===== src/rtl/seq_divider.sv =====
// Sequential unsigned restoring divider: one quotient bit per clock through a
// start/done handshake, with a dedicated divide-by-zero result path.
module seq_divider #(
    parameter int N = 4
) (
    input  logic         clk,
    input  logic         rst_n,
    input  logic         start,
    input  logic [N-1:0] dividend,
    input  logic [N-1:0] divisor,
    output logic         busy,
    output logic         done,
    output logic [N-1:0] quotient,
    output logic [N-1:0] remainder,
    output logic         div_by_zero
);

    localparam int CW = $clog2(N) + 1;
    localparam logic [CW-1:0] LAST = CW'(N - 1);

    typedef enum logic [1:0] {IDLE, RUN, DONE} state_t;

    state_t        state_q, state_d;
    logic [CW-1:0] cnt_q, cnt_d;
    logic [N:0]    p_q, p_d;
    logic [N-1:0]  q_q, q_d;
    logic [N-1:0]  dvs_q, dvs_d;
    logic [N-1:0]  quo_q, quo_d;
    logic [N-1:0]  rem_q, rem_d;
    logic          dbz_q, dbz_d;

    logic [2*N:0]  pq_shift;
    logic [N:0]    trial;

    always_comb begin
        state_d = state_q;
        cnt_d   = cnt_q;
        p_d     = p_q;
        q_d     = q_q;
        dvs_d   = dvs_q;
        quo_d   = quo_q;
        rem_d   = rem_q;
        dbz_d   = dbz_q;

        pq_shift = {p_q, q_q} << 1;
        trial    = pq_shift[2*N:N] - {1'b0, dvs_q};

        case (state_q)
            IDLE: begin
                if (start) begin
                    dvs_d = divisor;
                    p_d   = '0;
                    q_d   = dividend;
                    cnt_d = '0;
                    if (divisor == '0) begin
                        state_d = DONE;
                        quo_d   = '1;
                        rem_d   = dividend;
                        dbz_d   = 1'b1;
                    end else begin
                        state_d = RUN;
                    end
                end
            end
            RUN: begin
                // A negative trial (borrow into bit N) restores P and shifts in a 0.
                p_d   = trial[N] ? pq_shift[2*N:N] : trial;
                q_d   = pq_shift[N-1:0] | {{(N-1){1'b0}}, ~trial[N]};
                cnt_d = cnt_q + CW'(1);
                if (cnt_q == LAST) begin
                    state_d = DONE;
                    quo_d   = q_d;
                    rem_d   = p_d[N-1:0];
                    dbz_d   = 1'b0;
                end
            end
            DONE: begin
                state_d = IDLE;
            end
            default: begin
                state_d = IDLE;
            end
        endcase
    end

    always_ff @(posedge clk or negedge rst_n) begin
        if (!rst_n) begin
            state_q <= IDLE;
            cnt_q   <= '0;
            p_q     <= '0;
            q_q     <= '0;
            dvs_q   <= '0;
            quo_q   <= '0;
            rem_q   <= '0;
            dbz_q   <= 1'b0;
        end else begin
            state_q <= state_d;
            cnt_q   <= cnt_d;
            p_q     <= p_d;
            q_q     <= q_d;
            dvs_q   <= dvs_d;
            quo_q   <= quo_d;
            rem_q   <= rem_d;
            dbz_q   <= dbz_d;
        end
    end

    assign busy        = (state_q != IDLE);
    assign done        = (state_q == DONE);
    assign quotient    = quo_q;
    assign remainder   = rem_q;
    assign div_by_zero = dbz_q;

endmodule


===== config.mk =====
export PLATFORM = ihp-sg13g2
export DESIGN_NAME = seq_divider
export DESIGN_NICKNAME = d
export VERILOG_FILES = /design/src/rtl/seq_divider.sv
export SDC_FILE = /design/constraint.sdc
export NUM_CORES = 1
export LEC_CHECK = 0
export BUFFER_PORTS_ARGS = -buffer_cell sg13g2_buf_2
export CORE_MARGIN = 25
export CORE_UTILIZATION = 40
export DETAILED_ROUTE_END_ITERATION = 10
export PLACE_DENSITY = 0.59
export SYNTH_ARGS = -nofsm -noshare
export SYNTH_HDL_FRONTEND = slang
export SYNTH_SLANG_ARGS = --single-unit

===== constraint.sdc =====
create_clock -name clk -period 2.1 [get_ports clk]
set_input_delay 0.21 -clock clk [delete_from_list [all_inputs] [get_ports clk]]
set_output_delay 0.21 -clock clk [all_outputs]
set_load 0.02 [all_outputs]

===== ihp-sg13g2_excerpts/config.mk =====
# From ihp-sg13g2/config.mk (excerpt)
# A value set with ?= is a default, which the design's own settings replace.
export DONT_USE_CELLS += \
sg13g2_lgcp_1 \
sg13g2_sighold \
sg13g2_slgcp_1 \
sg13g2_dfrbp_2
export IO_PLACER_V ?= Metal2
export IO_PLACER_H ?= Metal3
export MIN_ROUTING_LAYER    ?= Metal2
export MAX_ROUTING_LAYER    ?= Metal5

===== ihp-sg13g2_excerpts/tech.lef =====
# From ihp-sg13g2/lef/sg13g2_tech.lef (excerpt)
LAYER Metal2
  TYPE ROUTING ;
  DIRECTION VERTICAL ;
  PITCH 0.48 ;
  WIDTH 0.20 ;
END Metal2
LAYER Metal3
  TYPE ROUTING ;
  DIRECTION HORIZONTAL ;
  PITCH 0.42 ;
  WIDTH 0.20 ;
END Metal3
LAYER Metal4
  TYPE ROUTING ;
  DIRECTION VERTICAL ;
  PITCH 0.48 ;
  WIDTH 0.20 ;
END Metal4
LAYER Metal5
  TYPE ROUTING ;
  DIRECTION HORIZONTAL ;
  PITCH 0.42 ;
  WIDTH 0.20 ;
END Metal5
# From ihp-sg13g2/lef/sg13g2_stdcell.lef (excerpt)
SITE CoreSite
  CLASS CORE ;
  SIZE 0.48 BY 3.78 ;
END CoreSite

===== ihp-sg13g2_excerpts/setRC.tcl =====
# From ihp-sg13g2/setRC.tcl (excerpt)
# Resistance in kohm and capacitance in pF, per um of wire. Final timing uses extracted values instead.
set_layer_rc -layer Metal2 -resistance 2.53519E-03 -capacitance 1.69121E-04
set_layer_rc -layer Metal3 -resistance 1.54329E-03 -capacitance 1.82832E-04
set_layer_rc -layer Metal4 -resistance 6.31424E-04 -capacitance 1.66454E-04
set_layer_rc -layer Metal5 -resistance 6.84051E-04 -capacitance 8.57431E-05
set_wire_rc -signal -resistance 2.07259E-03 -capacitance 1.73072E-04
set_wire_rc -clock -resistance 2.48603E-03 -capacitance 1.44812E-04

===== ihp-sg13g2_excerpts/cells.lib =====
/* An excerpt, not the whole library; the values are those that the flow read. Cells: for some kinds
   of gate, the type with the most instances after synthesis. Some cells of the worst setup path
   after layout are included. Some of that path's arcs have their delay table, in full. The other
   tables are samples, cut to their first index points. Everything else is left out. */
/* ihp-sg13g2/lib/sg13g2_stdcell_typ_1p20V_25C.lib */
library (sg13g2_stdcell_typ_1p20V_25C) {
  delay_model : table_lookup;
  capacitive_load_unit (1,pf);
  leakage_power_unit : "1pW";
  time_unit : "1ns";
  voltage_unit : "1V";
  nom_temperature : 25;
  nom_voltage : 1.2;
  operating_conditions (sg13g2_stdcell_typ_1p20V_25C) {
    process : 1;
    temperature : 25;
    voltage : 1.2;
  }
  power_lut_template (POWER_7x7ds1) {
    variable_1 : input_transition_time;
    variable_2 : total_output_net_capacitance;
  }
  lu_table_template (TIMING_DELAY_7x7ds1) {
    variable_1 : input_net_transition;
    variable_2 : total_output_net_capacitance;
  }
  power_lut_template (passive_POWER_7x1ds1) {
    variable_1 : input_transition_time;
  }
  cell (sg13g2_buf_1) {
    area : 7.2576;
    pin (X) {
      direction : "output";
      function : "A";
      timing () {
        related_pin : "A";
        timing_sense : positive_unate;
        timing_type : combinational;
        cell_fall (TIMING_DELAY_7x7ds1) {
          index_1 ("0.0186, 0.0966, 0.174, 0.3294, 0.6408, 1.263, 2.5074");
          index_2 ("0.001, 0.0234, 0.039, 0.0648, 0.108, 0.18, 0.3");
          values ( \
            "0.0526983, 0.107891, 0.142774, 0.200168, 0.296146, 0.455843, 0.722237", \
            "0.0854813, 0.142136, 0.177085, 0.234525, 0.330515, 0.491617, 0.756459", \
            "0.105421, 0.163464, 0.198522, 0.256115, 0.352066, 0.511884, 0.778005", \
            "0.132725, 0.194589, 0.229552, 0.287209, 0.383192, 0.54323, 0.809102", \
            "0.16867, 0.237272, 0.27227, 0.32979, 0.425438, 0.585066, 0.851331", \
            "0.212305, 0.292907, 0.329177, 0.387075, 0.482603, 0.641712, 0.908017", \
            "0.262584, 0.362418, 0.402889, 0.463657, 0.559591, 0.719389, 0.985341" \
          );
        }
      }
    }
    pin (A) {
      direction : "input";
      capacitance : 0.00226339;
      rise_capacitance : 0.00229273;
      fall_capacitance : 0.00223405;
    }
  }
  cell (sg13g2_dfrbpq_1) {
    area : 48.9888;
    cell_leakage_power : 510.516;
    pin (Q) {
      direction : "output";
      function : "IQ";
    }
    pin (CLK) {
      direction : "input";
      capacitance : 0.00276968;
      rise_capacitance : 0.00296935;
      fall_capacitance : 0.00253673;
      internal_power () {
        rise_power (passive_POWER_7x1ds1) {
          index_1 ("0.0186, 0.0966, 0.174");
          values ( \
            "0.0110468, 0.0106605, 0.0106869" \
          );
        }
      }
    }
    pin (D) {
      direction : "input";
      capacitance : 0.00141962;
      rise_capacitance : 0.00140953;
      fall_capacitance : 0.00142972;
    }
    pin (RESET_B) {
      direction : "input";
      capacitance : 0.00508666;
      rise_capacitance : 0.00509659;
      fall_capacitance : 0.00507838;
    }
    ff (IQ,IQN) {
      clear : "RESET_B'";
      clocked_on : "CLK";
      next_state : "D";
    }
  }
  cell (sg13g2_inv_1) {
    area : 5.4432;
    cell_leakage_power : 63.0032;
    pin (Y) {
      direction : "output";
      function : "!(A)";
    }
    pin (A) {
      direction : "input";
      capacitance : 0.00286745;
      rise_capacitance : 0.0029192;
      fall_capacitance : 0.00281571;
    }
  }
  cell (sg13g2_nand4_1) {
    area : 10.8864;
    pin (Y) {
      direction : "output";
      function : "!(A*B*C*D)";
      timing () {
        related_pin : "D";
        timing_sense : negative_unate;
        timing_type : combinational;
        cell_fall (TIMING_DELAY_7x7ds1) {
          index_1 ("0.0186, 0.0966, 0.174, 0.3294, 0.6408, 1.263, 2.5074");
          index_2 ("0.001, 0.0234, 0.039, 0.0648, 0.108, 0.18, 0.3");
          values ( \
            "0.0829563, 0.26089, 0.383439, 0.585524, 0.924268, 1.4886, 2.429", \
            "0.108794, 0.289985, 0.412895, 0.615797, 0.954387, 1.51909, 2.45905", \
            "0.1265, 0.313436, 0.436884, 0.639755, 0.978807, 1.54337, 2.48389", \
            "0.15249, 0.354015, 0.480567, 0.684932, 1.02435, 1.58912, 2.53059", \
            "0.187634, 0.422377, 0.557601, 0.77073, 1.11463, 1.68012, 2.62139", \
            "0.228723, 0.531543, 0.685669, 0.918641, 1.28188, 1.86062, 2.80524", \
            "0.284925, 0.693449, 0.885356, 1.15815, 1.56272, 2.18255, 3.1595" \
          );
        }
      }
    }
    pin (A) {
      direction : "input";
      capacitance : 0.00287103;
      rise_capacitance : 0.00290247;
      fall_capacitance : 0.00283958;
    }
    pin (B) {
      direction : "input";
      capacitance : 0.00301034;
      rise_capacitance : 0.00310698;
      fall_capacitance : 0.00291369;
    }
    pin (C) {
      direction : "input";
      capacitance : 0.00302907;
      rise_capacitance : 0.00313842;
      fall_capacitance : 0.00291972;
    }
    pin (D) {
      direction : "input";
      capacitance : 0.00299934;
      rise_capacitance : 0.00312127;
      fall_capacitance : 0.00287742;
    }
  }
  cell (sg13g2_nor2b_2) {
    area : 12.7008;
    pin (Y) {
      direction : "output";
      function : "!(A+!B_N)";
      timing () {
        related_pin : "B_N";
        timing_sense : positive_unate;
        timing_type : combinational;
        cell_rise (TIMING_DELAY_7x7ds1) {
          index_1 ("0.0186, 0.0966, 0.174, 0.3294, 0.6408, 1.263, 2.5074");
          index_2 ("0.001, 0.0468, 0.078, 0.1296, 0.216, 0.36, 0.6");
          values ( \
            "0.0785573, 0.213982, 0.30378, 0.452294, 0.700361, 1.11411, 1.80351", \
            "0.116584, 0.252127, 0.34221, 0.490906, 0.739416, 1.15316, 1.84362", \
            "0.14183, 0.278166, 0.368214, 0.51686, 0.765546, 1.17908, 1.86885", \
            "0.178896, 0.316831, 0.406917, 0.555457, 0.803968, 1.21797, 1.90772", \
            "0.230183, 0.372619, 0.462722, 0.611102, 0.859727, 1.27363, 1.96328", \
            "0.299348, 0.451771, 0.541562, 0.690273, 0.938432, 1.35275, 2.04218", \
            "0.39223, 0.563752, 0.653312, 0.801278, 1.05065, 1.46385, 2.15312" \
          );
        }
      }
    }
    pin (A) {
      direction : "input";
      capacitance : 0.00567165;
      rise_capacitance : 0.00582798;
      fall_capacitance : 0.00551533;
    }
    pin (B_N) {
      direction : "input";
      capacitance : 0.00268047;
      rise_capacitance : 0.00272502;
      fall_capacitance : 0.00263592;
    }
  }
  cell (sg13g2_o21ai_1) {
    area : 9.072;
    cell_leakage_power : 126.64;
    pin (Y) {
      direction : "output";
      function : "!((A1+A2)*B1)";
      internal_power () {
        related_pin : "B1";
        rise_power (POWER_7x7ds1) {
          index_1 ("0.0186, 0.0966, 0.174");
          index_2 ("0.001, 0.0234, 0.039");
          values ( \
            "0.00172614, 0.00224959, 0.00224182", \
            "0.00156982, 0.00200902, 0.00204874", \
            "0.00172095, 0.00186158, 0.00200056" \
          );
        }
      }
    }
    pin (A1) {
      direction : "input";
      capacitance : 0.00337155;
      rise_capacitance : 0.00346418;
      fall_capacitance : 0.00327892;
    }
    pin (A2) {
      direction : "input";
      capacitance : 0.0033406;
      rise_capacitance : 0.00352754;
      fall_capacitance : 0.00315366;
    }
    pin (B1) {
      direction : "input";
      capacitance : 0.00320963;
      rise_capacitance : 0.00329962;
      fall_capacitance : 0.00311964;
    }
  }
}

=== Cells and area after synthesis, for the excerpt's cell types ===
{| class="wikitable"
|+ Cells by type
! library cell !! count !! area (sq um)
|-
| dfrbpq_1 || 26 || 1273.7
|-
| inv_1 || 21 || 114.3
|-
| o21ai_1 || 18 || 163.3
|-
| buf_1 || 8 || 58.1
|-
| nand4_1 || 7 || 76.2
|-
| nor2b_2 || 1 || 12.7
|-
| other types (21) || 107 || 1110.0
|-
| total || 188 || 2808.3
|}

=== Worst setup path after layout, arc by arc ===
Extracted parasitics: loads include the wires, and delays are computed at the effective capacitance, not at the whole load.

* Kind: reg2reg
* Clock arrival at the launching flip-flop: 0.1883 ns

{| class="wikitable"
|+ Arc by arc
! library cell !! pins !! transitions !! input wire delay (ns) !! slew at the input (ns) !! fanout !! load (pF) !! cell delay (ns)
|-
| dfrbpq_1 || CLK->Q || rise->rise || 0.0000 || 0.0459 || 6 || 0.0248 || 0.2386
|-
| nor2b_2 || B_N->Y || rise->rise || 0.0004 || 0.1066 || 6 || 0.0262 || 0.1945
|-
| nand4_1 || D->Y || rise->fall || 0.0001 || 0.1268 || 6 || 0.0271 || 0.3279
|-
| and2_1 || A->X || fall->fall || 0.0002 || 0.3190 || 4 || 0.0190 || 0.1882
|-
| buf_1 || A->X || fall->fall || 0.0001 || 0.0734 || 8 || 0.0333 || 0.1538
|-
| a221oi_1 || A2->Y || fall->rise || 0.0005 || 0.1087 || 1 || 0.0045 || 0.1833
|-
| nand4_1 || B->Y || rise->fall || 0.0000 || 0.1249 || 1 || 0.0020 || 0.1119
|}

* Arrival time: 1.5878 ns
* Required time: 2.1633 ns
* Path slack: 0.5755 ns

==> impl_metrics.py <==
metrics = {
    "floorplan": {
        "row_count": 21,
        "num_io_pins": 22,
        "die_w_um": 134,
        "start_util": 0.426,
        "core_area_mm2": 0.00659,
        "dieArea_mm2": 0.0179,
        "tap_cells": 0,
        "dieHeight_um": 134,
    },
    "global_routing": {
        "antenna_found_initial": 0,
        "grt_pass1_wl_mm": 8.65,
        "grt_pass1_vias": 1436,
        "grt_max_degree": 9,
        "grt_overflow": 0,
        "gr-usage-all-layers": 0.0424,
    },
    "yosys": {
        "avgSynthCellArea_um2": 14.9,
        "ys_seq_elements": 26,
        "ys_top_cells_by_area": "dfrbpq_1, o21ai_1, mux2_1",
        "yosys.area.top_type_share": 0.454,
        "yosys_warnings": 1,
        "synthDistinctLibCells": 27,
        "yosys.area.top_type": "dfrbpq_1",
        "seq_area_frac_synth": 0.454,
        "synth_area_mm2": 0.00281,
        "syn_nets": 199,
        "synthCells": 188,
    },
    "pwr": {
        "pwr-share-seq": 0.473,
        "p_per_area_mw_per_mm2": 755,
        "combPwrFrac": 0.442,
        "static-leakage-power_uw": 0.229,
        "p_int_uw": 1490,
        "p_sw_frac": 0.363,
        "peakVddDrop_mv": 3.29,
        "switchingPower_uw": 851,
        "p_clk_frac": 0.085,
    },
    "route": {
        "dr.pass1.iters": 4,
        "drt_first_iter_violations": 59,
        "drc_errors": 0,
        "dr_wl_metal3_mm": 2.36,
        "wl_metal2_mm": 3.04,
        "wl_mm": 5.51,
        "vias_per_cell": 6.41,
        "postRouteAntennaNets": 0,
        "wl_per_cell_um": 25.0,
        "routed-via-count": 1410,
        "wl_metal4_um": 107,
    },
    "layout": {
        "final_cell_mix": "dfrbpq_1, inv_1, buf_2",
        "nFillCells": 409,
        "area_growth_pct": 10.5,
        "seq_area_mm2": 0.00127,
        "multiInputGateArea_mm2": 0.00134,
        "final_core_util": 0.471,
        "design_area_mm2": 0.00310,
        "drive_gt1_frac": 0.127,
        "final_common_cell": "dfrbpq_1",
        "nNetsFinal": 231,
        "diodes": 0,
    },
    "critical_path": {
        "worstPathCellList": "nor2b_2, nand4_1, and2_1, buf_1, a221oi_1, nand4_1",
        "crit_path_frequent_cell": "nand4_1",
        "cp.arrival_ns": 1.59,
        "end_kind": "register",
        "r2r_cells": 6,
        "cp_max_fo": 8,
        "required_ns": 2.16,
        "startpoint_type": "register",
        "critPathKind": "register to register",
        "worst_path_max_delay_cell": "nand4_1",
        "critPathMaxStageDelay_ns": 0.33,
    },
    "timing": {
        "hold_viol": 0,
        "skew_ns": 0.00868,
        "drv_fanout": 0,
        "finalCritPeriodShare": 0.726,
        "clock.fmax_mhz": 656,
        "rsz0062_at_grt": "false",
        "setup_viol": 0,
        "finalHoldWorstSlack_ns": 0.210,
        "setup_tns_ns": 0,
        "min_period_ns": 1.52,
        "worst_pin_slew_ns": 0.423,
        "finalMaxSlewViolations": 0,
        "relSlewSlack": 0.831,
    },
    "clock_network": {
        "path_clk_slew_ns": 0.06,
        "cts_hold_buf": 0,
        "cts_root_buf": "buf_4",
        "cts_tree": "built",
        "clockBufferDepth": 2,
        "clkSinkCount": 26,
        "clk_latency_ns": 0.20,
        "cts_max_level": 2,
        "cts_resized": 0,
        "post-cts-setup-buffers": 0,
        "numCtsBuffers": 5,
    },
    "worst_hold_path": {
        "hold_depth": 2,
        "hp-class": "input port to register",
    },
    "place": {
        "io_buffers": 21,
        "hpwl_mm": 4.44,
        "dpl-instance-area_mm2": 0.00302,
        "gp_congestion": 0.469,
    },
    "outcome": {
        "status": "complete, no violations",
    },
    "run": {
        "maxCapViolCount": 0,
    },
}
[synth_stat cells (all sizes together)]
cell	n
nor4	5
and3	1
nand3b	3
a21oi	13
and2	6
nand4	7
nor3	8
nand2b	4
a21o	1
nand2	12
o21ai	18
a221oi	4
nand3	7
nor2b	7
buf	10
mux2	7
a22oi	10
xnor2	5
or3	3
or2	1
dfrbpq	26
inv	21
nor2	9
[worst paths after layout]
path / from / endpoint / slack (ns)
max in group asynchronous: rst_n / cnt_q[0] / 1.37
setup / recovery: state_q[0] / remainder[2] / 0.58
setup reg to reg: state_q[0] / remainder[2] / 0.58
hold / removal: divisor[1] / dvs_q[1] / 0.21
min in group asynchronous: rst_n / q_q[1] / 0.23
hold reg to reg: quotient[1] / quotient[1] / 0.29
[metrics by stage]
| step | instances | total power [uW] | worst slack, ns |
|---|---|---|---|
| 6_report | 220 | 2340 | 0.576 |
| 5_1_grt | 220 | 2500 | 0.418 |
| 4_1_cts | 220 | 2350 | 0.573 |
| 3_5_place_dp | 213 | 2150 | 0.579 |
| 3_3_place_gp | 213 | 2120 | 0.696 |
| 2_1_floorplan | 188 | 1850 | 0.886 |
[worst max-delay path, delay by kind of cell, from the launching register on]
kind | cells | cell delay, ns
buffers and inverters | 1 | 0.15
DFF | 1 | 0.24
AOI/OAI and AO/OA | 1 | 0.18
and+or+nand+nor | 4 | 0.82
[logic make-up after synthesis]
| group | count (synthesis) | share of synthesized area |
|---|---|---|
| AND/OR/NAND/NOR | 73 | 0.242 |
| flip-flops | 26 | 0.454 |
| XOR/XNOR | 5 | 0.0258 |
| buffers and inverters | 31 | 0.0698 |
| multiplexers | 7 | 0.0452 |
| AO/OA/AOI/OAI | 46 | 0.164 |
[layout make-up]
type                            instances  area share
Inverter                               21      0.0368
Timing Repair Buffer                   35      0.0942
Sequential cell                        26       0.411
Clock inverter                          2     0.00351
Multi-Input combinational cell        131       0.432
Clock buffer                            5      0.0234
[per-layer routing]
layer / track usage / vias to the layer above / part of all wire
Metal5: 0 / - / 0
Metal4: 0.000776 / 0 / 0.019
Metal3: 0.0656 / 24 / 0.43
Metal2: 0.108 / 644 / 0.55
Metal1: - / 742 / -
[flip-flops by register name, summed over array words and instances, names as in the netlist]
register     flops
cnt_q            3
div_by_zero      1
dvs_q            4
p_q              4
q_q              4
quotient         4
remainder        4
state_q          2
[power groups by stage]
stage	Sequential, uW	Clock (uW)	Combinational (uW)
after detailed placement	1120	0	1030
after CTS	1110	204	1030
after floorplan	1120	0	728
final	1110	199	1030
after global routing	1130	224	1140
after global placement	1110	0	1010
Power figures use the tool's default switching activity.
